This run uses the IHP SG13G2 PDK with a modified .lib file. The gates' delay, capacitance and power values were changed, so the results differ from those of the original IHP SG13G2. The other PDK files (.lef, .gds, wire RC) are unchanged.

## src/rtl/packet_source_buffer_pkg.sv

```systemverilog
// Shared NoC package (noc_pkg): flit field widths, the packet_t flit layout,
// the stored-entry layout, the packet source FSM state type and the flit
// packing helper. The output buffer unpacks flits with the same packet_t.
package noc_pkg;

  localparam int unsigned WIDTH_packet = 28;
  localparam int unsigned WIDTH_addr   = 3;
  localparam int unsigned WIDTH_dest   = 3;
  localparam int unsigned WIDTH        = WIDTH_packet + WIDTH_addr + WIDTH_dest;

  // Flit layout, MSB first: {data, addr, dest}
  typedef struct packed {
    logic [WIDTH_packet-1:0] data;
    logic [WIDTH_addr-1:0]   addr;
    logic [WIDTH_dest-1:0]   dest;
  } packet_t;

  // One stored word; the source address is constant and not stored
  typedef struct packed {
    logic [WIDTH_packet-1:0] data;
    logic [WIDTH_dest-1:0]   dest;
  } entry_t;

  typedef enum logic [1:0] {
    ST_IDLE = 2'd0,
    ST_SEND = 2'd1,
    ST_DONE = 2'd2
  } src_state_e;

  function automatic logic [WIDTH-1:0] pack_flit(
    input logic [WIDTH_packet-1:0] data,
    input logic [WIDTH_addr-1:0]   addr,
    input logic [WIDTH_dest-1:0]   dest
  );
    packet_t p;
    p.data = data;
    p.addr = addr;
    p.dest = dest;
    return p;
  endfunction

endpackage

```

## src/rtl/packet_source_buffer_if.sv

```systemverilog
// Loader/transmit bundle of the packet source buffer.
//   master : the loader / test side (drives writes, start and tx_ready)
//   slave  : the packet_source_buffer itself
// Signals: wr_en/wr_data/wr_dest/wr_ready load port, start pulse,
// tx_valid/tx_ready/tx_packet injection link, busy/done/sent_count/overflow status.
interface packet_source_buffer_if
  import noc_pkg::*;
#(
  parameter int unsigned CNT_W = 5
) ();

  logic                    wr_en;
  logic [WIDTH_packet-1:0] wr_data;
  logic [WIDTH_dest-1:0]   wr_dest;
  logic                    wr_ready;
  logic                    start;
  logic                    tx_valid;
  logic                    tx_ready;
  logic [WIDTH-1:0]        tx_packet;
  logic                    busy;
  logic                    done;
  logic [CNT_W-1:0]        sent_count;
  logic                    overflow;

  modport master (
    output wr_en, wr_data, wr_dest, start, tx_ready,
    input  wr_ready, tx_valid, tx_packet, busy, done, sent_count, overflow
  );

  modport slave (
    input  wr_en, wr_data, wr_dest, start, tx_ready,
    output wr_ready, tx_valid, tx_packet, busy, done, sent_count, overflow
  );

endinterface

```

## src/rtl/packet_source_buffer_pkt_store.sv

```systemverilog
// pkt_store: DEPTH x entry_t register file for the packet source buffer.
// Ports: clk_i clock; we_i/waddr_i/wdata_i synchronous write port;
// raddr_i/rdata_o asynchronous read port.
module pkt_store
  import noc_pkg::*;
#(
  parameter int unsigned DEPTH = 20,
  parameter int unsigned AW    = 5
) (
  input  logic          clk_i,
  input  logic          we_i,
  input  logic [AW-1:0] waddr_i,
  input  entry_t        wdata_i,
  input  logic [AW-1:0] raddr_i,
  output entry_t        rdata_o
);

  entry_t mem_q [DEPTH];

  always_ff @(posedge clk_i) begin
    if (we_i) begin
      mem_q[waddr_i] <= wdata_i;
    end
  end

  assign rdata_o = mem_q[raddr_i];

endmodule

```

## src/rtl/packet_source_buffer.sv

```systemverilog
// packet_source_buffer: injection endpoint of the tree NoC. Stores up to
// NUM_PACKETS {data,dest} words and, on start, sends them in write order as
// {data, SRC_ADDR, dest} flits over a valid/ready link.
// Ports: clk, rst_n (async active-low); bus (slave modport) carrying the load
// port, start, the tx valid/ready link and busy/done/sent_count/overflow.
module packet_source_buffer
  import noc_pkg::*;
#(
  parameter int unsigned NUM_PACKETS = 20,
  parameter int unsigned SRC_ADDR    = 0
) (
  input  logic                  clk,
  input  logic                  rst_n,
  packet_source_buffer_if.slave bus
);

  localparam int unsigned CW = $clog2(NUM_PACKETS + 1);
  localparam logic [WIDTH_addr-1:0] SRC_F = WIDTH_addr'(SRC_ADDR);
  localparam logic [CW-1:0] CNT_MAX = CW'(NUM_PACKETS);

  // Reset asserts asynchronously, releases two clocks after rst_n rises
  logic [1:0] rst_sync_q;
  logic       rst_int_n;

  always_ff @(posedge clk or negedge rst_n) begin
    if (!rst_n) begin
      rst_sync_q <= '0;
    end else begin
      rst_sync_q <= {rst_sync_q[0], 1'b1};
    end
  end

  assign rst_int_n = rst_sync_q[1];

  src_state_e      state_q, state_d;
  logic [CW-1:0]   count_q, count_d;
  logic [CW-1:0]   rd_ptr_q, rd_ptr_d;
  logic [CW-1:0]   sent_q, sent_d;
  logic            overflow_q, overflow_d;

  logic            wr_acc;
  logic            fire;
  logic            last;
  logic            load_state;
  entry_t          wr_entry;
  entry_t          rd_entry;

  assign load_state = (state_q == ST_IDLE) || (state_q == ST_DONE);
  assign wr_acc     = bus.wr_en && bus.wr_ready;
  assign fire       = bus.tx_valid && bus.tx_ready;
  assign last       = (rd_ptr_q == count_q - CW'(1));
  assign wr_entry   = '{data: bus.wr_data, dest: bus.wr_dest};

  pkt_store #(
    .DEPTH (NUM_PACKETS),
    .AW    (CW)
  ) u_store (
    .clk_i   (clk),
    .we_i    (wr_acc),
    .waddr_i (count_q),
    .wdata_i (wr_entry),
    .raddr_i (rd_ptr_q),
    .rdata_o (rd_entry)
  );

  // State register
  always_ff @(posedge clk or negedge rst_int_n) begin
    if (!rst_int_n) begin
      state_q <= ST_IDLE;
    end else begin
      state_q <= state_d;
    end
  end

  // Next state. A write coinciding with start is part of the transmission,
  // so the empty test uses the post-write count.
  always_comb begin
    state_d = state_q;
    unique case (state_q)
      ST_IDLE, ST_DONE: begin
        if (bus.start) begin
          state_d = ((count_q != '0) || wr_acc) ? ST_SEND : ST_DONE;
        end else if (wr_acc) begin
          state_d = ST_IDLE;
        end
      end
      ST_SEND: begin
        if (fire && last) begin
          state_d = ST_DONE;
        end
      end
      default: state_d = ST_IDLE;
    endcase
  end

  // Outputs. tx_valid/tx_packet decode the state register directly so an
  // async reset drops them immediately; rd_ptr is frozen while stalled, which
  // keeps tx_packet bit-stable.
  always_comb begin
    bus.tx_valid   = (state_q == ST_SEND);
    bus.busy       = (state_q == ST_SEND);
    bus.done       = (state_q == ST_DONE);
    bus.wr_ready   = load_state && (count_q < CNT_MAX);
    bus.tx_packet  = '0;
    if (state_q == ST_SEND) begin
      bus.tx_packet = pack_flit(rd_entry.data, SRC_F, rd_entry.dest);
    end
    bus.sent_count = sent_q;
    bus.overflow   = overflow_q;
  end

  // Counters and pointers
  always_comb begin
    count_d    = wr_acc ? count_q + CW'(1) : count_q;
    rd_ptr_d   = rd_ptr_q;
    sent_d     = sent_q;
    overflow_d = overflow_q | (bus.wr_en & ~bus.wr_ready);
    if (load_state && bus.start) begin
      rd_ptr_d = '0;
      sent_d   = '0;
    end else if ((state_q == ST_SEND) && fire) begin
      rd_ptr_d = rd_ptr_q + CW'(1);
      sent_d   = sent_q + CW'(1);
    end
  end

  always_ff @(posedge clk or negedge rst_int_n) begin
    if (!rst_int_n) begin
      count_q    <= '0;
      rd_ptr_q   <= '0;
      sent_q     <= '0;
      overflow_q <= 1'b0;
    end else begin
      count_q    <= count_d;
      rd_ptr_q   <= rd_ptr_d;
      sent_q     <= sent_d;
      overflow_q <= overflow_d;
    end
  end

endmodule
```

## src/flat_wrapper.sv

```systemverilog
// flat-port wrapper written by rule: the top's interface ports become plain ports
module packet_source_buffer_flat import noc_pkg::*;
#(
  parameter int unsigned NUM_PACKETS = 20,
  parameter int unsigned SRC_ADDR    = 0
)
  (clk, rst_n, bus_wr_en, bus_wr_data, bus_wr_dest, bus_start, bus_tx_ready, bus_wr_ready, bus_tx_valid, bus_tx_packet, bus_busy, bus_done, bus_sent_count, bus_overflow);
  packet_source_buffer_if bus_i ();
  input  logic clk;
  input  logic rst_n;
  input wire logic [$bits(bus_i.wr_en)-1:0] bus_wr_en;
  input wire logic [$bits(bus_i.wr_data)-1:0] bus_wr_data;
  input wire logic [$bits(bus_i.wr_dest)-1:0] bus_wr_dest;
  input wire logic [$bits(bus_i.start)-1:0] bus_start;
  input wire logic [$bits(bus_i.tx_ready)-1:0] bus_tx_ready;
  output wire logic [$bits(bus_i.wr_ready)-1:0] bus_wr_ready;
  output wire logic [$bits(bus_i.tx_valid)-1:0] bus_tx_valid;
  output wire logic [$bits(bus_i.tx_packet)-1:0] bus_tx_packet;
  output wire logic [$bits(bus_i.busy)-1:0] bus_busy;
  output wire logic [$bits(bus_i.done)-1:0] bus_done;
  output wire logic [$bits(bus_i.sent_count)-1:0] bus_sent_count;
  output wire logic [$bits(bus_i.overflow)-1:0] bus_overflow;
  assign bus_i.wr_en = bus_wr_en;
  assign bus_i.wr_data = bus_wr_data;
  assign bus_i.wr_dest = bus_wr_dest;
  assign bus_i.start = bus_start;
  assign bus_i.tx_ready = bus_tx_ready;
  assign bus_wr_ready = bus_i.wr_ready;
  assign bus_tx_valid = bus_i.tx_valid;
  assign bus_tx_packet = bus_i.tx_packet;
  assign bus_busy = bus_i.busy;
  assign bus_done = bus_i.done;
  assign bus_sent_count = bus_i.sent_count;
  assign bus_overflow = bus_i.overflow;
  packet_source_buffer #(.NUM_PACKETS(NUM_PACKETS), .SRC_ADDR(SRC_ADDR)) u_core (.clk(clk), .rst_n(rst_n), .bus(bus_i));
endmodule
```

## config.mk

```make
export PLATFORM = ihp-sg13g2
export DESIGN_NAME = packet_source_buffer_flat
export DESIGN_NICKNAME = d
export VERILOG_FILES = /design/src/rtl/packet_source_buffer_pkg.sv /design/src/rtl/packet_source_buffer_if.sv /design/src/rtl/packet_source_buffer_pkt_store.sv /design/src/rtl/packet_source_buffer.sv /design/src/flat_wrapper.sv
export SDC_FILE = /design/constraint.sdc
export NUM_CORES = 1
export LEC_CHECK = 0
export CAP_MARGIN = 20
export CORE_MARGIN = 35
export CORE_UTILIZATION = 45
export DETAILED_ROUTE_END_ITERATION = 6
export DONT_BUFFER_PORTS = 1
export GPL_TIMING_DRIVEN = 0
export LIB_FILES = /design/modified/sg13g2_stdcell_typ_1p20V_25C.lib
export PLACE_DENSITY = 0.67
export SLEW_MARGIN = 30
export SYNTH_ARGS = -nofsm -noshare
export SYNTH_HDL_FRONTEND = slang
export SYNTH_SLANG_ARGS = --single-unit
export TNS_END_PERCENT = 100
```

## constraint.sdc

```tcl
create_clock -name clk -period 2.4 [get_ports clk]
set_clock_uncertainty 0.2 [all_clocks]
set_input_delay 0.48 -clock clk [delete_from_list [all_inputs] [get_ports clk]]
set_output_delay 0.48 -clock clk [all_outputs]
set_load 0.05 [all_outputs]
```

## ihp-sg13g2_excerpts/config.mk

```make
# From ihp-sg13g2/config.mk (excerpt)
# A value set with ?= is a default, which the design's own settings replace.
export DONT_USE_CELLS += \
sg13g2_lgcp_1 \
sg13g2_sighold \
sg13g2_slgcp_1 \
sg13g2_dfrbp_2
export MIN_ROUTING_LAYER    ?= Metal2
export MAX_ROUTING_LAYER    ?= Metal5
```

## ihp-sg13g2_excerpts/tech.lef

```lef
# From ihp-sg13g2/lef/sg13g2_tech.lef (excerpt)
LAYER Metal2
  TYPE ROUTING ;
  DIRECTION VERTICAL ;
  PITCH 0.48 ;
  WIDTH 0.20 ;
END Metal2
LAYER Metal3
  TYPE ROUTING ;
  DIRECTION HORIZONTAL ;
  PITCH 0.42 ;
  WIDTH 0.20 ;
END Metal3
LAYER Metal4
  TYPE ROUTING ;
  DIRECTION VERTICAL ;
  PITCH 0.48 ;
  WIDTH 0.20 ;
END Metal4
LAYER Metal5
  TYPE ROUTING ;
  DIRECTION HORIZONTAL ;
  PITCH 0.42 ;
  WIDTH 0.20 ;
END Metal5
# From ihp-sg13g2/lef/sg13g2_stdcell.lef (excerpt)
SITE CoreSite
  CLASS CORE ;
  SIZE 0.48 BY 3.78 ;
END CoreSite
```

## ihp-sg13g2_excerpts/setRC.tcl

```tcl
# From ihp-sg13g2/setRC.tcl (excerpt)
# kohm/um and pF/um, for estimates until the routed wires are extracted.
set_layer_rc -layer Metal2 -resistance 2.53519E-03 -capacitance 1.69121E-04
set_layer_rc -layer Metal3 -resistance 1.54329E-03 -capacitance 1.82832E-04
set_layer_rc -layer Metal4 -resistance 6.31424E-04 -capacitance 1.66454E-04
set_layer_rc -layer Metal5 -resistance 6.84051E-04 -capacitance 8.57431E-05
set_wire_rc -signal -resistance 2.07259E-03 -capacitance 1.73072E-04
set_wire_rc -clock -resistance 2.48603E-03 -capacitance 1.44812E-04
```

## ihp-sg13g2_excerpts/modified/cells.lib

```liberty
/* modified .lib (not the original values) */
/* Excerpt of the modified library that the flow read. It holds, for a selection of cell families,
   the type with the most instances after synthesis of the first run. Some cells of the worst setup
   path after synthesis of the first run are included. Some of that path's arcs have their delay
   table, with only the index points near the path's slews and loads. Where several tables fit an
   arc's edges, the slowest sets its delay; tables that set no delay on this path are left out.
   Further tables are examples, with their first few index points only. Everything else is left out.
   */
/* /design/modified/sg13g2_stdcell_typ_1p20V_25C.lib (modified) */
library (sg13g2_stdcell_typ_1p20V_25C) {
  delay_model : table_lookup;
  capacitive_load_unit (1,pf);
  leakage_power_unit : "1pW";
  time_unit : "1ns";
  voltage_unit : "1V";
  nom_voltage : 1.2;
  power_lut_template (POWER_7x7ds1) {
    variable_1 : input_transition_time;
    variable_2 : total_output_net_capacitance;
  }
  lu_table_template (TIMING_DELAY_7x7ds1) {
    variable_1 : input_net_transition;
    variable_2 : total_output_net_capacitance;
  }
  power_lut_template (passive_POWER_7x1ds1) {
    variable_1 : input_transition_time;
  }
  cell (sg13g2_a21oi_1) {
    area : 9.072;
    cell_leakage_power : 106.464;
    pin (Y) {
      direction : "output";
      function : "!((A1*A2)+B1)";
      max_capacitance : 0.3;
    }
    pin (A1) {
      direction : "input";
      capacitance : 0.00325503;
      rise_capacitance : 0.00322479;
      fall_capacitance : 0.00328527;
    }
    pin (A2) {
      direction : "input";
      capacitance : 0.00329345;
      rise_capacitance : 0.00334349;
      fall_capacitance : 0.00324341;
    }
    pin (B1) {
      direction : "input";
      capacitance : 0.00310855;
      rise_capacitance : 0.0031847;
      fall_capacitance : 0.00303241;
    }
  }
  cell (sg13g2_a22oi_1) {
    area : 10.8486;
    pin (Y) {
      direction : "output";
      function : "!((A1*A2)+(B1*B2))";
      max_capacitance : 0.3;
      timing () {
        related_pin : "A2";
        timing_sense : negative_unate;
        timing_type : combinational;
        when : "(A1 * B1)";
        cell_rise (TIMING_DELAY_7x7ds1) {
          index_1 ("0.0186, 0.0966, 0.174");
          index_2 ("0.001, 0.0234, 0.039");
          values ( \
            "0.0755114, 0.236369, 0.34642", \
            "0.112468, 0.27792, 0.38865", \
            "0.135603, 0.312799, 0.424351" \
          );
        }
      }
    }
    pin (A1) {
      direction : "input";
      capacitance : 0.0033519;
      rise_capacitance : 0.00332702;
      fall_capacitance : 0.00337678;
    }
    pin (A2) {
      direction : "input";
      capacitance : 0.00334335;
      rise_capacitance : 0.00339882;
      fall_capacitance : 0.00328788;
    }
    pin (B1) {
      direction : "input";
      capacitance : 0.0032809;
      rise_capacitance : 0.00342905;
      fall_capacitance : 0.00313276;
    }
    pin (B2) {
      direction : "input";
      capacitance : 0.00325662;
      rise_capacitance : 0.00332509;
      fall_capacitance : 0.00318816;
    }
  }
  cell (sg13g2_and3_1) {
    area : 12.7008;
    cell_leakage_power : 124.663;
    pin (X) {
      direction : "output";
      function : "(A*B*C)";
      max_capacitance : 0.3;
      timing () {
        related_pin : "A";
        timing_sense : positive_unate;
        timing_type : combinational;
        cell_rise (TIMING_DELAY_7x7ds1) {
          index_1 ("0.0186, 0.0966");
          index_2 ("0.001, 0.0234");
          values ( \
            "0.0845064, 0.155578", \
            "0.114398, 0.185949" \
          );
        }
      }
    }
    pin (A) {
      direction : "input";
      capacitance : 0.00200322;
      rise_capacitance : 0.00199759;
      fall_capacitance : 0.00200884;
    }
    pin (B) {
      direction : "input";
      capacitance : 0.00198638;
      rise_capacitance : 0.00201966;
      fall_capacitance : 0.00195311;
    }
    pin (C) {
      direction : "input";
      capacitance : 0.00199276;
      rise_capacitance : 0.00203552;
      fall_capacitance : 0.00195;
    }
  }
  cell (sg13g2_buf_1) {
    area : 7.2576;
    cell_leakage_power : 163.269;
    pin (X) {
      direction : "output";
      function : "A";
      max_capacitance : 0.3;
      internal_power () {
        related_pin : "A";
        rise_power (POWER_7x7ds1) {
          index_1 ("0.0186, 0.0966");
          index_2 ("0.001, 0.0234");
          values ( \
            "0.0049144, 0.005267", \
            "0.00468102, 0.00497003" \
          );
        }
      }
    }
    pin (A) {
      direction : "input";
      capacitance : 0.002535;
      rise_capacitance : 0.00256786;
      fall_capacitance : 0.00250214;
    }
  }
  cell (sg13g2_buf_2) {
    area : 9.072;
    pin (X) {
      direction : "output";
      function : "A";
      max_capacitance : 0.6;
      timing () {
        related_pin : "A";
        timing_sense : positive_unate;
        timing_type : combinational;
        cell_rise (TIMING_DELAY_7x7ds1) {
          index_1 ("0.0186, 0.0966");
          index_2 ("0.001, 0.0468");
          values ( \
            "0.0605538, 0.136298", \
            "0.100989, 0.177901" \
          );
        }
      }
    }
    pin (A) {
      direction : "input";
      capacitance : 0.00293357;
      rise_capacitance : 0.00298256;
      fall_capacitance : 0.00288458;
    }
  }
  cell (sg13g2_buf_4) {
    area : 14.5152;
    pin (X) {
      direction : "output";
      function : "A";
      max_capacitance : 1.2;
      timing () {
        related_pin : "A";
        timing_sense : positive_unate;
        timing_type : combinational;
        cell_rise (TIMING_DELAY_7x7ds1) {
          index_1 ("0.0186, 0.0966, 0.174");
          index_2 ("0.001, 0.0936, 0.156");
          values ( \
            "0.0765317, 0.15819, 0.205734", \
            "0.121567, 0.204502, 0.251799", \
            "0.153435, 0.239041, 0.286155" \
          );
        }
      }
    }
    pin (A) {
      direction : "input";
      capacitance : 0.00414641;
      rise_capacitance : 0.0043223;
      fall_capacitance : 0.00397052;
    }
  }
  cell (sg13g2_dfrbpq_1) {
    area : 48.9888;
    cell_leakage_power : 724.933;
    pin (Q) {
      direction : "output";
      function : "IQ";
      max_capacitance : 0.3;
      timing () {
        related_pin : "CLK";
        timing_sense : non_unate;
        timing_type : rising_edge;
        cell_rise (TIMING_DELAY_7x7ds1) {
          index_1 ("0.0186, 0.0966");
          index_2 ("0.001, 0.0234");
          values ( \
            "0.173506, 0.245927", \
            "0.21521, 0.288269" \
          );
        }
      }
    }
    pin (CLK) {
      direction : "input";
      capacitance : 0.00252041;
      rise_capacitance : 0.00270211;
      fall_capacitance : 0.00230842;
      internal_power () {
        rise_power (passive_POWER_7x1ds1) {
          index_1 ("0.0186, 0.0966, 0.174");
          values ( \
            "0.0086165, 0.00831519, 0.00833578" \
          );
        }
      }
    }
    pin (D) {
      direction : "input";
      capacitance : 0.00129185;
      rise_capacitance : 0.00128267;
      fall_capacitance : 0.00130105;
    }
    pin (RESET_B) {
      direction : "input";
      capacitance : 0.00462886;
      rise_capacitance : 0.0046379;
      fall_capacitance : 0.00462133;
    }
    ff (IQ,IQN) {
      clear : "RESET_B'";
      clocked_on : "CLK";
      next_state : "D";
    }
  }
  cell (sg13g2_inv_1) {
    area : 5.4432;
    cell_leakage_power : 54.1828;
    pin (Y) {
      direction : "output";
      function : "!(A)";
      max_capacitance : 0.3;
      timing () {
        related_pin : "A";
        timing_sense : negative_unate;
        timing_type : combinational;
        cell_rise (TIMING_DELAY_7x7ds1) {
          index_1 ("0.0186, 0.0966, 0.174");
          index_2 ("0.001, 0.0234");
          values ( \
            "0.0271454, 0.112064", \
            "0.0525801, 0.16814", \
            "0.0652863, 0.21256" \
          );
        }
      }
    }
    pin (A) {
      direction : "input";
      capacitance : 0.00341227;
      rise_capacitance : 0.00347385;
      fall_capacitance : 0.00335069;
    }
  }
  cell (sg13g2_mux2_1) {
    area : 18.144;
    cell_leakage_power : 243.876;
    pin (X) {
      direction : "output";
      function : "(!S*A0)+(S*A1)";
      max_capacitance : 0.3;
      timing () {
        related_pin : "A1";
        timing_sense : positive_unate;
        timing_type : combinational;
        cell_fall (TIMING_DELAY_7x7ds1) {
          index_1 ("0.0186, 0.0966");
          index_2 ("0.001, 0.0234");
          values ( \
            "0.109603, 0.194098", \
            "0.145403, 0.231014" \
          );
        }
      }
      internal_power () {
        related_pin : "S";
        rise_power (POWER_7x7ds1) {
          index_1 ("0.0186, 0.0966");
          index_2 ("0.001, 0.0234, 0.039");
          values ( \
            "0.0087137, 0.00907908, 0.00910548", \
            "0.00862601, 0.00897286, 0.00902892" \
          );
        }
      }
    }
    pin (A0) {
      direction : "input";
      capacitance : 0.00322544;
      rise_capacitance : 0.00327469;
      fall_capacitance : 0.00317617;
    }
    pin (A1) {
      direction : "input";
      capacitance : 0.00334615;
      rise_capacitance : 0.0033952;
      fall_capacitance : 0.00329709;
    }
    pin (S) {
      direction : "input";
      capacitance : 0.00585836;
      rise_capacitance : 0.00591204;
      fall_capacitance : 0.00580467;
    }
  }
  cell (sg13g2_mux4_1) {
    area : 38.1024;
    pin (X) {
      direction : "output";
      function : "(A0*(!S0*!S1))+(A1*(S0*!S1))+(A2*(!S0*S1))+(A3*(S0*S1))";
      max_capacitance : 0.3;
      timing () {
        related_pin : "S0";
        timing_sense : negative_unate;
        timing_type : combinational;
        when : "(A2 * !A3 * S1)";
        cell_fall (TIMING_DELAY_7x7ds1) {
          index_1 ("0.0186, 0.0966, 0.174");
          index_2 ("0.001, 0.0234, 0.039");
          values ( \
            "0.220164, 0.31163, 0.357086", \
            "0.264904, 0.356211, 0.401788", \
            "0.293444, 0.384652, 0.429734" \
          );
        }
      }
    }
    pin (A0) {
      direction : "input";
      capacitance : 0.00322758;
      rise_capacitance : 0.00327802;
      fall_capacitance : 0.00317715;
    }
    pin (A1) {
      direction : "input";
      capacitance : 0.0032013;
      rise_capacitance : 0.00324864;
      fall_capacitance : 0.00315397;
    }
    pin (A2) {
      direction : "input";
      capacitance : 0.00322602;
      rise_capacitance : 0.00327445;
      fall_capacitance : 0.00317759;
    }
    pin (A3) {
      direction : "input";
      capacitance : 0.00329766;
      rise_capacitance : 0.00334473;
      fall_capacitance : 0.00325058;
    }
    pin (S0) {
      direction : "input";
      capacitance : 0.00956858;
      rise_capacitance : 0.0114036;
      fall_capacitance : 0.0077336;
    }
    pin (S1) {
      direction : "input";
      capacitance : 0.00582094;
      rise_capacitance : 0.00588503;
      fall_capacitance : 0.00575685;
    }
  }
  cell (sg13g2_nand2_1) {
    area : 7.2576;
    cell_leakage_power : 95.8698;
    pin (Y) {
      direction : "output";
      function : "!(A*B)";
      max_capacitance : 0.3;
      timing () {
        related_pin : "A";
        timing_sense : negative_unate;
        timing_type : combinational;
        cell_rise (TIMING_DELAY_7x7ds1) {
          index_1 ("0.0186, 0.0966");
          index_2 ("0.001, 0.0234, 0.039");
          values ( \
            "0.0159026, 0.0608022, 0.0910672", \
            "0.0305939, 0.0906591, 0.122004" \
          );
        }
      }
    }
    pin (A) {
      direction : "input";
      capacitance : 0.00320338;
      rise_capacitance : 0.00324968;
      fall_capacitance : 0.00315708;
    }
    pin (B) {
      direction : "input";
      capacitance : 0.00330571;
      rise_capacitance : 0.00343659;
      fall_capacitance : 0.00317482;
    }
  }
  cell (sg13g2_nor2b_1) {
    area : 9.072;
    cell_leakage_power : 148.494;
    pin (Y) {
      direction : "output";
      function : "!(A+!B_N)";
      max_capacitance : 0.3;
      timing () {
        related_pin : "A";
        timing_sense : negative_unate;
        timing_type : combinational;
        cell_rise (TIMING_DELAY_7x7ds1) {
          index_1 ("0.0186, 0.0966");
          index_2 ("0.001, 0.0234, 0.039");
          values ( \
            "0.0459186, 0.218514, 0.335733", \
            "0.0757303, 0.264368, 0.381736" \
          );
        }
      }
    }
    pin (A) {
      direction : "input";
      capacitance : 0.00239725;
      rise_capacitance : 0.00245785;
      fall_capacitance : 0.00233666;
    }
    pin (B_N) {
      direction : "input";
      capacitance : 0.00185806;
      rise_capacitance : 0.00188283;
      fall_capacitance : 0.00183331;
    }
  }
  cell (sg13g2_o21ai_1) {
    area : 9.072;
    cell_leakage_power : 112.71;
    pin (Y) {
      direction : "output";
      function : "!((A1+A2)*B1)";
      max_capacitance : 0.3;
      timing () {
        related_pin : "B1";
        timing_sense : negative_unate;
        timing_type : combinational;
        when : "(!A1 * A2)";
        cell_fall (TIMING_DELAY_7x7ds1) {
          index_1 ("0.0186, 0.0966");
          index_2 ("0.0234, 0.039, 0.0648");
          values ( \
            "0.141726, 0.214344, 0.334318", \
            "0.186343, 0.260054, 0.380186" \
          );
        }
      }
    }
    pin (A1) {
      direction : "input";
      capacitance : 0.00313554;
      rise_capacitance : 0.00322169;
      fall_capacitance : 0.0030494;
    }
    pin (A2) {
      direction : "input";
      capacitance : 0.00310676;
      rise_capacitance : 0.00328061;
      fall_capacitance : 0.0029329;
    }
    pin (B1) {
      direction : "input";
      capacitance : 0.00298496;
      rise_capacitance : 0.00306865;
      fall_capacitance : 0.00290127;
    }
  }
  cell (sg13g2_or2_1) {
    area : 9.072;
    cell_leakage_power : 118.342;
    pin (X) {
      direction : "output";
      function : "(A+B)";
      max_capacitance : 0.3;
      timing () {
        related_pin : "A";
        timing_sense : positive_unate;
        timing_type : combinational;
        cell_rise (TIMING_DELAY_7x7ds1) {
          index_1 ("0.0186, 0.0966");
          index_2 ("0.001, 0.0234, 0.039");
          values ( \
            "0.064258, 0.139469, 0.188982", \
            "0.106625, 0.182432, 0.232006" \
          );
        }
      }
    }
    pin (A) {
      direction : "input";
      capacitance : 0.00278969;
      rise_capacitance : 0.00277901;
      fall_capacitance : 0.00280035;
    }
    pin (B) {
      direction : "input";
      capacitance : 0.00259575;
      rise_capacitance : 0.00265432;
      fall_capacitance : 0.00253716;
    }
  }
  cell (sg13g2_tiehi) {
    area : 7.2576;
    cell_leakage_power : 48.1949;
    pin (L_HI) {
      direction : "output";
      function : "1";
    }
  }
  cell (sg13g2_xnor2_1) {
    area : 14.5152;
    cell_leakage_power : 159.709;
    pin (Y) {
      direction : "output";
      function : "!(A^B)";
      max_capacitance : 0.3;
      timing () {
        related_pin : "A";
        timing_sense : non_unate;
        timing_type : combinational;
        cell_rise (TIMING_DELAY_7x7ds1) {
          index_1 ("0.0186, 0.0966");
          index_2 ("0.001, 0.0234, 0.039");
          values ( \
            "0.0451488, 0.154724, 0.229368", \
            "0.0680084, 0.181424, 0.25637" \
          );
        }
      }
    }
    pin (A) {
      direction : "input";
      capacitance : 0.00528448;
      rise_capacitance : 0.00531568;
      fall_capacitance : 0.00525328;
    }
    pin (B) {
      direction : "input";
      capacitance : 0.00478301;
      rise_capacitance : 0.00480303;
      fall_capacitance : 0.00476299;
    }
  }
}
```

# results with the modified .lib
The excerpt's cells in the synthesized netlist of the first run
{"cell_type": "dfrbpq_1", "n": 640, "area_um2": 31352.8}
{"cell_type": "mux2_1", "n": 636, "area_um2": 11539.6}
{"cell_type": "mux4_1", "n": 154, "area_um2": 5867.8}
{"cell_type": "buf_1", "n": 97, "area_um2": 704.0}
{"cell_type": "buf_2", "n": 60, "area_um2": 544.3}
{"cell_type": "nor2b_1", "n": 35, "area_um2": 317.5}
{"cell_type": "o21ai_1", "n": 35, "area_um2": 317.5}
{"cell_type": "a21oi_1", "n": 33, "area_um2": 299.4}
{"cell_type": "a22oi_1", "n": 30, "area_um2": 325.5}
{"cell_type": "buf_4", "n": 26, "area_um2": 377.4}
{"cell_type": "xnor2_1", "n": 12, "area_um2": 174.2}
{"cell_type": "nand2_1", "n": 10, "area_um2": 72.6}
{"cell_type": "inv_1", "n": 7, "area_um2": 38.1}
{"cell_type": "or2_1", "n": 5, "area_um2": 45.4}
{"cell_type": "and3_1", "n": 3, "area_um2": 38.1}
{"cell_type": "tiehi", "n": 1, "area_um2": 7.3}
{"cell_type": "other types (22)", "n": 121, "area_um2": 2070.2}
{"cell_type": "all cells", "n": 1905, "area_um2": 54091.6}

Cell delays on the worst setup path before layout of the first run
OpenSTA, ideal clock, no wires.
{"block": "synth_path_start", "kind": "reg-to-output", "launch_clock_arrival_ns": 0.0000}
{"cell_type": "dfrbpq_1", "arc": "CLK->Q", "edges": "rise->rise", "input_transition_ns": 0.0000, "fanout": 1, "load_pF": 0.0030, "arc_delay_ns": 0.1700}
{"cell_type": "buf_2", "arc": "A->X", "edges": "rise->rise", "input_transition_ns": 0.0275, "fanout": 4, "load_pF": 0.0146, "arc_delay_ns": 0.0877}
{"cell_type": "buf_4", "arc": "A->X", "edges": "rise->rise", "input_transition_ns": 0.0450, "fanout": 10, "load_pF": 0.0928, "arc_delay_ns": 0.1732}
{"cell_type": "buf_4", "arc": "A->X", "edges": "rise->rise", "input_transition_ns": 0.1149, "fanout": 10, "load_pF": 0.1140, "arc_delay_ns": 0.2281}
{"cell_type": "mux4_1", "arc": "S0->X", "edges": "rise->fall", "input_transition_ns": 0.1383, "fanout": 1, "load_pF": 0.0033, "arc_delay_ns": 0.2896}
{"cell_type": "mux2_1", "arc": "A1->X", "edges": "fall->fall", "input_transition_ns": 0.0457, "fanout": 1, "load_pF": 0.0033, "arc_delay_ns": 0.1307}
{"cell_type": "a22oi_1", "arc": "A2->Y", "edges": "fall->rise", "input_transition_ns": 0.0414, "fanout": 1, "load_pF": 0.0031, "arc_delay_ns": 0.1013}
{"cell_type": "o21ai_1", "arc": "B1->Y", "edges": "rise->fall", "input_transition_ns": 0.0863, "fanout": 1, "load_pF": 0.0500, "arc_delay_ns": 0.3052}
{"block": "synth_path_end", "arrival_ns": 1.4858, "required_ns": 1.7200, "path_slack_ns": 0.2342}

# results with the modified .lib
==> results of run 1 <==
-- per-layer routing --
metal	routed length [um]	vias up	global-route usage, %
Metal1	-	8954	-
Metal2	64900	8667	21.9
Metal3	56900	264	15.3
Metal4	2690	7	0.259
Metal5	25	-	0
-- cells in the mapped netlist, drive strengths merged (8+ instances only) --
cell type and number:
mux2 656, dfrbpq 640, buf 218, mux4 154
nor2b 36, o21ai 35, a21oi 33, a22oi 30
nor2 18, xnor2 12, nand2 11, inv 9
nor3 8, xor2 8
-- report_power, final --
group / internal [uW] / total (uW) / switching (uW)
Combinational: 5040 / 8980 / 3940
Sequential: 12500 / 13000 / 524
Clock: 5040 / 8240 / 3190
-- final timing paths --
kind | from | endpoint
worst max-delay path | u_core.rd_ptr_q[0] | bus_tx_packet[22]
worst min-delay path | u_core.rst_sync_q[0] | u_core.rst_sync_q[1]
worst max register to register | u_core.count_q[3] | u_core.u_store.mem_q[2][21]
worst min register to register | u_core.rst_sync_q[0] | u_core.rst_sync_q[1]
max in group asynchronous | u_core.rst_sync_q[1] | u_core.count_q[4]
min in group asynchronous | u_core.rst_sync_q[1] | u_core.bus.overflow
-- kinds of logic after synthesis --
kind of cell    share of synthesized area (%)
xor+xnor                                0.537
mux                                      32.9
other cells                            0.0268
buf+inv                                  4.96
simple gates                             1.82
flops                                    58.0
compound gates                           1.77
-- sequential cells by signal (all words and copies together), names as in the netlist --
name / count
u_core.state_q: 2
u_core.rst_sync_q: 2
u_core.count_q: 5
u_core.rd_ptr_q: 5
u_core.u_store.mem_q: 620
u_core.bus.sent_count: 5
u_core.bus.overflow: 1
-- cell type report --
class / instances / area [um^2] / area share [%]
flip-flops and latches: 640 / 31400 / 46.3
multi-input cells: 1034 / 20200 / 29.9
tie cells: 624 / 4530 / 6.69
clock buffers: 97 / 4400 / 6.50
repair buffers: 236 / 3760 / 5.56
plain buffers: 215 / 3350 / 4.95
inverters: 9 / 76.2 / 0.113
-- what timing repair did --
item,in CTS,in global routing
hold endpoints to repair,3,0
hold buffers,2,0
pin swaps,37,39
setup endpoints to repair,86,98
setup buffers,32,20
resized for setup,314,58
-- stage by stage --
stage	TNS (ns)	total power (uW)	std cells	hold slack, ns	instance area (um^2)
4_1_cts	-11.13	29900	2837	0.0195	67100
5_1_grt	-12.38	31100	2855	0.0219	67700
6_report	-7.75	30200	2855	0.0187	67700
2_1_floorplan	0	18000	2527	0.00388	58600
3_5_place_dp	-36.04	20200	2710	0.0111	59900
3_3_place_gp	-10.93	19700	2527	0.00686	58600
==> impl_results.md, run 1 <==
* Status: finished with violations
* Failing checks: fanout limit, setup timing
* Fillers at 5604
* Slew Limit Fails at 0
* Crit path buffers/inverters at 4
* Final WS setup at -0.356 ns
* Largest net degree at the start of global routing at 17
* Crit path depth at 8
* CTS Root Buffer Type: buf_16
* Largest fanout on the critical path at 8
* Final min period at 2.76 ns
* FF-to-FF setup slack at 0.09 ns
* Max-fanout violation count at 1
* Initial antenna violation count at 0
* Pre-CTS setup slack at -1.40 ns
* Most frequent cells in the layout: dfrbpq_1 (637), mux2_1 (636), tiehi (621)
* Num CTS Buffers at 97
* Dominant cells by area after synthesis: dfrbpq_1 (58%), mux2_1 (21%), mux4_1 (11%)
* Cell mode on critical path: buf_16
* Final Hold Fails at 0
* Post-Syn Area at 54100 um^2
* Total track usage at 9.22%
* RSZ-0062 raised after global routing: yes
* Setup CP Type: reg2out
* Pre-antenna DRT Iters at 5
* Buffers added on ports at 0
* Routed wire length at 125000 um
* Max VDD drop at 12.3 mV
* Clk slew on worst S/H paths at 0.03 ns
* Vias in the first global route at 19400
* Max clock buf depth at 3
* Mapped Cells at 1905
* Register area share after synthesis at 58.0%
* Crit path required time at 1.72 ns
* FP Rows at 90
* Die X at 417 um
* Mean area per synthesized cell at 28.4 um^2
* Utilization after layout at 57.4%
* Dpl hpwl at 94900 um
* CTS H-tree depth at 4
* Worst r2r path cells at 8
* Vias post-DR at 17900
* Gr ovfl total at 0
* WHS Path Cells at 0
* Prevailing post-synth register cell: dfrbpq_1
* Max-cap viol count at 0
* Starting Density at 45.9%
* Pwr Density at 447 nW/um^2
* Critical path endpoint category: primary output
* Fin crit share at 115%
* Skew-Pair Late Insertion Delay at 0.38 ns
* DRT antenna net count at 0
* CTS tree: built
* Num Clock Sinks at 640
* Post-synth top area cell: dfrbpq_1
* Share of cells above drive strength 1 at 14.4%
* Fmax at 363 MHz
* DR WL/cell at 43.6 um
* Nets at 2893
* Top delay family on crit path: compound AO/OA/AOI/OAI gates
* Setup-failing EPs final at 31
* Die area at 174000 um^2
* P&R area growth vs syn at 25.1%
* Netlist cell types at 38
* Die Ht at 417 um
* First-pass GRT wire length at 175000 um
* Max stage delay cell, worst path: o21ai_1
* Yosys top cell area share at 58.0%
* Measured slew at the worst slew-check pin at 0.943 ns
* Delay of the slowest critical-path stage at 0.49 ns
* Crit path launch type: register
* Worst min-delay path category: reg2reg
* Leak at 3.51 uW
* Synthesis-stage register bit count at 640
* Iter 0 DRT Violations at 860
* Syn. warnings at 1
* Worst Path Arrival at 2.08 ns
* DRC Markers at 0
* Tap cells at 0
* Core area at 118000 um^2
* Via/cell ratio at 6.27
* Commonest non-fill, non-tap cell in the layout: dfrbpq_1
* Critical Path, Cell by Cell: buf_8 -> buf_16 -> buf_16 -> buf_16 -> mux4_1 -> mux2_1 -> a22oi_1 -> o21ai_1
* I/O pins at 80
* Worst slew margin at 62.4%
* ANT cells at 0
* Final GP Congestion at 0.477
No activity file was read; power rests on OpenSTA's default activity.
==> run 2, diff against run 1 <==
--- a/config.mk
+++ b/config.mk
@@ -13,6 +13,7 @@
 export GPL_TIMING_DRIVEN = 0
 export LIB_FILES = /design/modified/sg13g2_stdcell_typ_1p20V_25C.lib
 export PLACE_DENSITY = 0.67
+export SETUP_SLACK_MARGIN = 0.02
 export SLEW_MARGIN = 30
 export SYNTH_ARGS = -nofsm -noshare
 export SYNTH_HDL_FRONTEND = slang
# results with the modified .lib
==> run 2 against run 1 <==
  * The run still ends with fanout limit, setup timing unresolved
  * Worst setup slack worse by 0.052 ns
  * Utilization down 0.22 points
  * Die area unchanged
  * Combinational power decreased by 1%
  * Sequential cell count unchanged
  * Non-clock buffer count decreased by 5
  * Largest cell class unchanged
  * Highest routed layer unchanged
==> impl_results.md, run 2 (synthesized netlist as in run 1, its figures left out) <==
* Status: finished with violations
* Failing checks: fanout limit, setup timing
* Fin crit share at 117% (+2.1 points)
* Final WS setup at -0.407 ns (-0.0516 ns)
* Largest net degree at the start of global routing at 17 (unchanged)
* Most frequent cells in the layout: mux2_1 (636), dfrbpq_1 (636), tiehi (621)
* Via/cell ratio at 6.27 (about the same)
* Share of cells above drive strength 1 at 14.4% (about the same)
* Clk slew on worst S/H paths at 0.03 ns (about the same)
* CTS Root Buffer Type: buf_16
* Max stage delay cell, worst path: o21ai_1
* Min Hold Slack at 0.0187 ns (+0.000000500 ns)
* Iter 0 DRT Violations at 889 (+3.4%)
* Final Hold Fails at 0 (unchanged)
* Vias post-DR at 17900 (-0.16%)
* Critical path endpoint category: primary output
* Die X at 417 um (unchanged)
* Num Clock Sinks at 640 (unchanged)
* Num CTS Buffers at 97 (unchanged)
* Nets at 2888 (-0.17%)
* Skew-Pair Late Insertion Delay at 0.38 ns (about the same)
* Core area at 118000 um^2 (unchanged)
* Worst slew margin at 62.5% (+0.096 points)
* Slew Limit Fails at 0 (unchanged)
* Final GP Congestion at 0.477 (unchanged)
* Cell mode on critical path: buf_16
* Max clock buf depth at 3 (unchanged)
* Pwr Density at 446 nW/um^2 (about the same)
* Worst Path Arrival at 2.13 ns (+0.05 ns)
* Delay of the slowest critical-path stage at 0.46 ns (-0.03 ns)
* Worst min-delay path category: reg2reg
* Max VDD drop at 9.74 mV (-21%)
* Tot Pwr at 30100 uW (-0.43%)
* FP Rows at 90 (unchanged)
* P&R area growth vs syn at 24.7%
* Buffers added on ports at 0 (unchanged)
* DR WL/cell at 43.6 um (about the same)
* Leak at 3.51 uW (about the same)
* Fillers at 5619 (+0.27%)
* Largest Register: u_core.u_store.mem_q
* Metal3 wire len at 56600 um (-0.54%)
* WL Metal2 at 64800 um (-0.20%)
* DRT antenna net count at 0 (unchanged)
* Largest fanout on the critical path at 5 (-3)
* Final min period at 2.81 ns (+0.0516 ns)
* CTS H-tree depth at 4 (unchanged)
* Gr ovfl total at 0 (unchanged)
* First-pass GRT wire length at 175000 um (-0.15%)
* Dpl hpwl at 94900 um (unchanged)
* Setup-failing EPs final at 31 (unchanged)
* Initial antenna violation count at 0 (unchanged)
* Starting Density at 45.9% (unchanged)
* CTS tree: built
* Crit path required time at 1.72 ns (about the same)
* Measured slew at the worst slew-check pin at 0.941 ns (-0.00242 ns)
* Post-placement cell count at 2710 (unchanged)
* Metal4 WL post-DR at 2970 um (+10%)
* Die Ht at 417 um (unchanged)
* Max reg flops at 620 (unchanged)
* Fmax at 356 MHz (-1.8%)
* Non-Filler Instances at 2850 (-0.18%)
* Pre-CTS setup slack at -1.40 ns (unchanged)
* Die area at 174000 um^2 (unchanged)
* Critical Path, Cell by Cell: buf_8 -> buf_16 -> buf_16 -> buf_16 -> buf_2 -> mux4_1 -> mux2_1 -> a22oi_1 -> o21ai_1
* RSZ-0062 raised after global routing: yes
* Crit path launch type: register
* Max-cap viol count at 0 (unchanged)
* Total track usage at 9.21% (-0.016 points)
* Pre-antenna DRT Iters at 5 (unchanged)
* DRC Markers at 0 (unchanged)
* Max-fanout violation count at 1 (unchanged)
* Vias in the first global route at 19400 (-0.11%)
* ANT cells at 0 (unchanged)
* I/O pins at 80 (unchanged)
* Setup CP Type: reg2out
* Routed wire length at 124000 um (-0.13%)
* Tap cells at 0 (unchanged)
run 2: changes by cell type in the layout (fill, tap and decap cells not counted), sizes merged:
cell / delta
buf: -5
run 2: timing repair:
item	in CTS	in global routing
setup endpoints to repair	94	155
hold endpoints to repair	3	0
resized for setup	292	72
hold buffers	2	0
setup buffers	30	17
pin swaps	28	33
run 2: where the power goes:
part           switching [uW]  internal (uW)
sequential                514          12500
clock                    3180           5040
combinational            3930           4940
run 2: critical path: cells and delay by family, from the launching register on:
kind / cells / cell delay, ns
AOI/OAI and AO/OA: 2 / 0.62
muxes: 2 / 0.47
buffers and inverters: 5 / 0.44
DFF: 1 / 0.21
run 2: area by class of cell:
class	instances	area [um^2]	area share, %
Sequential cell	640	31400	46.5
Multi-Input combinational cell	1034	20200	29.9
Tie cell	624	4530	6.72
Clock buffer	97	4400	6.53
Timing Repair Buffer	231	3570	5.29
Buffer	215	3310	4.91
Inverter	9	70.8	0.105
run 2: worst paths after layout:
kind / slack (ns) / endpoint / startpoint / cells after the start
max: -0.41 / bus_tx_packet[0] / u_core.rd_ptr_q[0] / 9
min: 0.02 / u_core.rst_sync_q[1] / u_core.rst_sync_q[0] / 0
max reg2reg: 0.10 / u_core.u_store.mem_q[15][19] / u_core.count_q[3] / 10
min reg2reg: 0.02 / u_core.rst_sync_q[1] / u_core.rst_sync_q[0] / 0
max in group asynchronous: 1.25 / u_core.count_q[2] / u_core.rst_sync_q[1] / 2
min in group asynchronous: 0.41 / u_core.bus.overflow / u_core.rst_sync_q[1] / 1
run 2: per-stage QoR:
| step | util, % | area, um^2 | setup TNS [ns] |
|---|---|---|---|
| 2_1_floorplan | - | 58600 | 0 |
| 3_3_place_gp | 49.7 | 58600 | -10.93 |
| 3_5_place_dp | 50.8 | 59900 | -36.04 |
| 4_1_cts | 56.8 | 66900 | -11.56 |
| 5_1_grt | 57.2 | 67400 | -14.24 |
| 6_report | 57.2 | 67400 | -8.78 |
run 2: layer usage:
layer   vias up  global-route usage, %  share of wire (%)
Metal5        -                      0              0.022
Metal3      316                   15.4                 46
Metal2     8610                   21.9                 52
Metal4        4                  0.170                2.4
Metal1     8934                      -                  -
==> run 3, diff against run 2 <==
--- a/config.mk
+++ b/config.mk
@@ -7,12 +7,13 @@
 export LEC_CHECK = 0
 export CAP_MARGIN = 20
 export CORE_MARGIN = 35
-export CORE_UTILIZATION = 45
+export CORE_UTILIZATION = 60
 export DETAILED_ROUTE_END_ITERATION = 6
 export DONT_BUFFER_PORTS = 1
 export GPL_TIMING_DRIVEN = 0
 export LIB_FILES = /design/modified/sg13g2_stdcell_typ_1p20V_25C.lib
-export PLACE_DENSITY = 0.67
+export PLACE_DENSITY = 0.85
+export REMOVE_ABC_BUFFERS = 1
 export SETUP_SLACK_MARGIN = 0.02
 export SLEW_MARGIN = 30
 export SYNTH_ARGS = -nofsm -noshare
# results with the modified .lib
==> run 3 against run 2 <==
  * The run still ends with fanout limit, setup timing unresolved
  * Count of clock-buffer cells in the layout unchanged
  * Utilization increased by 16 points
  * Worst hold slack got worse by 0.0037 ns
  * Clock power about the same
  * Global-route usage increased by 1.1 points
  * Sequential share of layout area increased by 1.9 points
  * Via count increased by 0.84%
  * First-iteration DRC count increased by 34%
  * Sequential cell count unchanged
==> impl_results.md, run 3 (synthesized netlist as in run 1, its figures left out) <==
* DRT antenna net count at 0 (unchanged)
* Buffers added on ports at 0 (unchanged)
* Total track usage at 10.3% (+1.1 points)
* Largest net degree at the start of global routing at 21 (+4)
* ANT cells at 0 (unchanged)
* Routed wire length at 114000 um (-8.2%)
* Seq pwr share at 44.6% (+1.4 points)
* Commonest non-fill, non-tap cell in the layout: mux2_1
* Iter 0 DRT Violations at 1195 (+34%)
* Final Hold Fails at 0 (unchanged)
* Crit path depth at 8 (-1)
* Finished layout cell area at 64800 um^2 (-3.9%)
* Measured slew at the worst slew-check pin at 0.859 ns (-0.0812 ns)
* Via/cell ratio at 6.80 (+8.4%)
* Slew Limit Fails at 0 (unchanged)
* Most frequent cells in the layout: mux2_1 (636), dfrbpq_1 (635), tiehi (621)
* Die area at 137000 um^2 (-21%)
* NetSw at 7190 uW (-5.6%)
* I/O pins at 80 (unchanged)
* Core area at 88500 um^2 (-25%)
* Share of cells above drive strength 1 at 11.4% (-3.0 points)
* Worst slew margin at 65.7% (+3.2 points)
* Leak at 2.10 uW (-40%)
* Max VDD drop at 5.02 mV (-48%)
* Delay of the slowest critical-path stage at 0.38 ns (-0.08 ns)
* Max stage delay cell, worst path: o21ai_1
* Max-fanout violation count at 1 (unchanged)
* Initial antenna violation count at 0 (unchanged)
* Worst r2r path cells at 9 (-1)
* Clock Power Share at 28.0% (+0.7 points)
* CTS Root Buffer Type: buf_16
* DRC Markers at 0 (unchanged)
* Clk slew on worst S/H paths at 0.03 ns (about the same)
* Die X at 370 um (-11%)
* Fin crit share at 115% (-2.3 points)
* RSZ-0062 raised after global routing: yes
* Starting Density at 61.2% (+15 points)
* Worst Path Arrival at 2.07 ns (-0.06 ns)
* Final WS setup at -0.352 ns (+0.0556 ns)
* Worst min-delay path category: reg2reg
* First-pass GRT wire length at 162000 um (-7.3%)
* Crit path required time at 1.72 ns (about the same)
* Num Clock Sinks at 640 (unchanged)
* Logic pwr share at 27.4% (-2.1 points)
* Nets at 2689 (-6.9%)
* Pwr Density at 453 nW/um^2 (+1.4%)
* Largest fanout on the critical path at 8 (+3)
* Max-cap viol count at 0 (unchanged)
* Routing usage on Metal2 at 25.3% (+3.4 points)
* Utilization after layout at 73.2% (+16 points)
* Final min period at 2.75 ns (-0.0556 ns)
* Final GP Congestion at 0.481 (+0.80%)
* Status: finished with violations
* Metal3 Use GR at 16.5% (+1.1 points)
* CTS tree: built
* Metal4 global-route usage at 0.403% (+0.23 points)
* Failing checks: fanout limit, setup timing
* Tap cells at 0 (unchanged)
* FP Rows at 78 (-13%)
* P&R area growth vs syn at 19.8%
* Sw frac at 24.5% (-0.79 points)
* Skew-Pair Late Insertion Delay at 0.37 ns (about the same)
* Die Ht at 370 um (-11%)
* WHS Path Cells at 0 (unchanged)
* Vias in the first global route at 18800 (-3.2%)
* Vias post-DR at 18000 (+0.84%)
* Critical Path, Cell by Cell: buf_1 -> buf_8 -> buf_8 -> buf_16 -> mux4_1 -> mux2_1 -> a22oi_1 -> o21ai_1
* Largest Register: u_core.u_store.mem_q
* Cell mode on critical path: buf_8
* Top delay family on crit path: compound AO/OA/AOI/OAI gates
* Pre-antenna DRT Iters at 4 (-1)
* Area post-placement at 57400 um^2 (-4.3%)
* Num CTS Buffers at 97 (unchanged)
* Crit path buffers/inverters at 4 (-1)
* GR peak layer: Metal2
* Gr ovfl total at 0 (unchanged)
* Crit path launch type: register
* Max reg flops at 620 (unchanged)
* Setup-failing EPs final at 31 (unchanged)
* Min Hold Slack at 0.0150 ns (-0.00370 ns)
* CTS H-tree depth at 4 (unchanged)
* Fmax at 363 MHz (+2.0%)
* Max clock buf depth at 3 (unchanged)
* Setup CP Type: reg2out
* Dpl hpwl at 75300 um (-21%)
* P_int at 22100 uW (-1.6%)
* Critical path endpoint category: primary output
* DR WL/cell at 43.1 um (-1.3%)
run 3: changes by cell type in the layout (fill, tap and decap cells not counted), moves of 4 or more:
cell / change
buf_4: -22
nor2b_2: -8
dlygate4sd3_1: +4
a21oi_1: +11
a21oi_2: -11
buf_16: -15
nor2b_1: +8
buf_8: -24
buf_1: -108
buf_2: -32
run 3: cell type report:
| cell class | count | area (um^2) |
|---|---|---|
| Timing Repair Buffer | 247 | 4280 |
| Clock buffer | 97 | 4400 |
| Multi-Input combinational cell | 1034 | 20100 |
| Sequential cell | 640 | 31400 |
| Inverter | 9 | 94.3 |
| Tie cell | 624 | 4530 |
| Fill cell | 3077 | 23700 |
run 3: worst paths after layout:
check | startpoint | to | slack, ns
min in group asynchronous | u_core.rst_sync_q[1] | u_core.count_q[0] | 0.41
setup reg to reg | u_core.count_q[2] | u_core.u_store.mem_q[11][21] | 0.05
hold reg to reg | u_core.rst_sync_q[0] | u_core.rst_sync_q[1] | 0.01
setup / recovery | u_core.rd_ptr_q[0] | bus_tx_packet[0] | -0.35
max in group asynchronous | u_core.rst_sync_q[1] | u_core.bus.sent_count[3] | 1.26
hold / removal | u_core.rst_sync_q[0] | u_core.rst_sync_q[1] | 0.01
run 3: metrics by stage:
stage	power, uW	setup WS, ns	setup TNS, ns	std cells
6_report	29300	-0.352	-7.73	2651
5_1_grt	30000	-0.490	-12.19	2651
4_1_cts	28800	-0.412	-10.06	2633
3_5_place_dp	19300	-1.64	-85.50	2499
3_3_place_gp	19100	-6.21	-1183.18	2307
2_1_floorplan	18700	-3.87	-367.74	2307
run 3: what timing repair did:
item,CTS,global route
endpoints found under the hold margin,9,0
setup buffers,34,21
pin swaps,39,21
resized for setup,322,54
hold buffers,6,0
setup endpoints to repair,224,209
gates cloned,0,0
run 3: per-layer routing:
metal   part of all wire (%)  wire length [um]  vias up
Metal1                     -                 -     8536
Metal2                    53             60100     8883
Metal3                    43             49400      587
Metal4                   4.1              4690        8
Metal5                 0.031                35        -
run 3: power by group through the flow:
stage               sequential, uW  combinational (uW)  clock (uW)
global route                 13100                8310        8530
finish                       13100                8040        8210
CTS                          13000                7600        8140
global placement             13800                5350           0
floorplan                    13600                5100           0
detailed placement           13100                6220           0
run 3: worst register-to-register path, delay by kind of cell (launching register included):
kind | cells | stage delay [ns]
mux | 1 | 0.25
flops | 1 | 0.20
buf+inv | 4 | 0.81
compound gates | 1 | 0.26
simple gates | 3 | 0.49
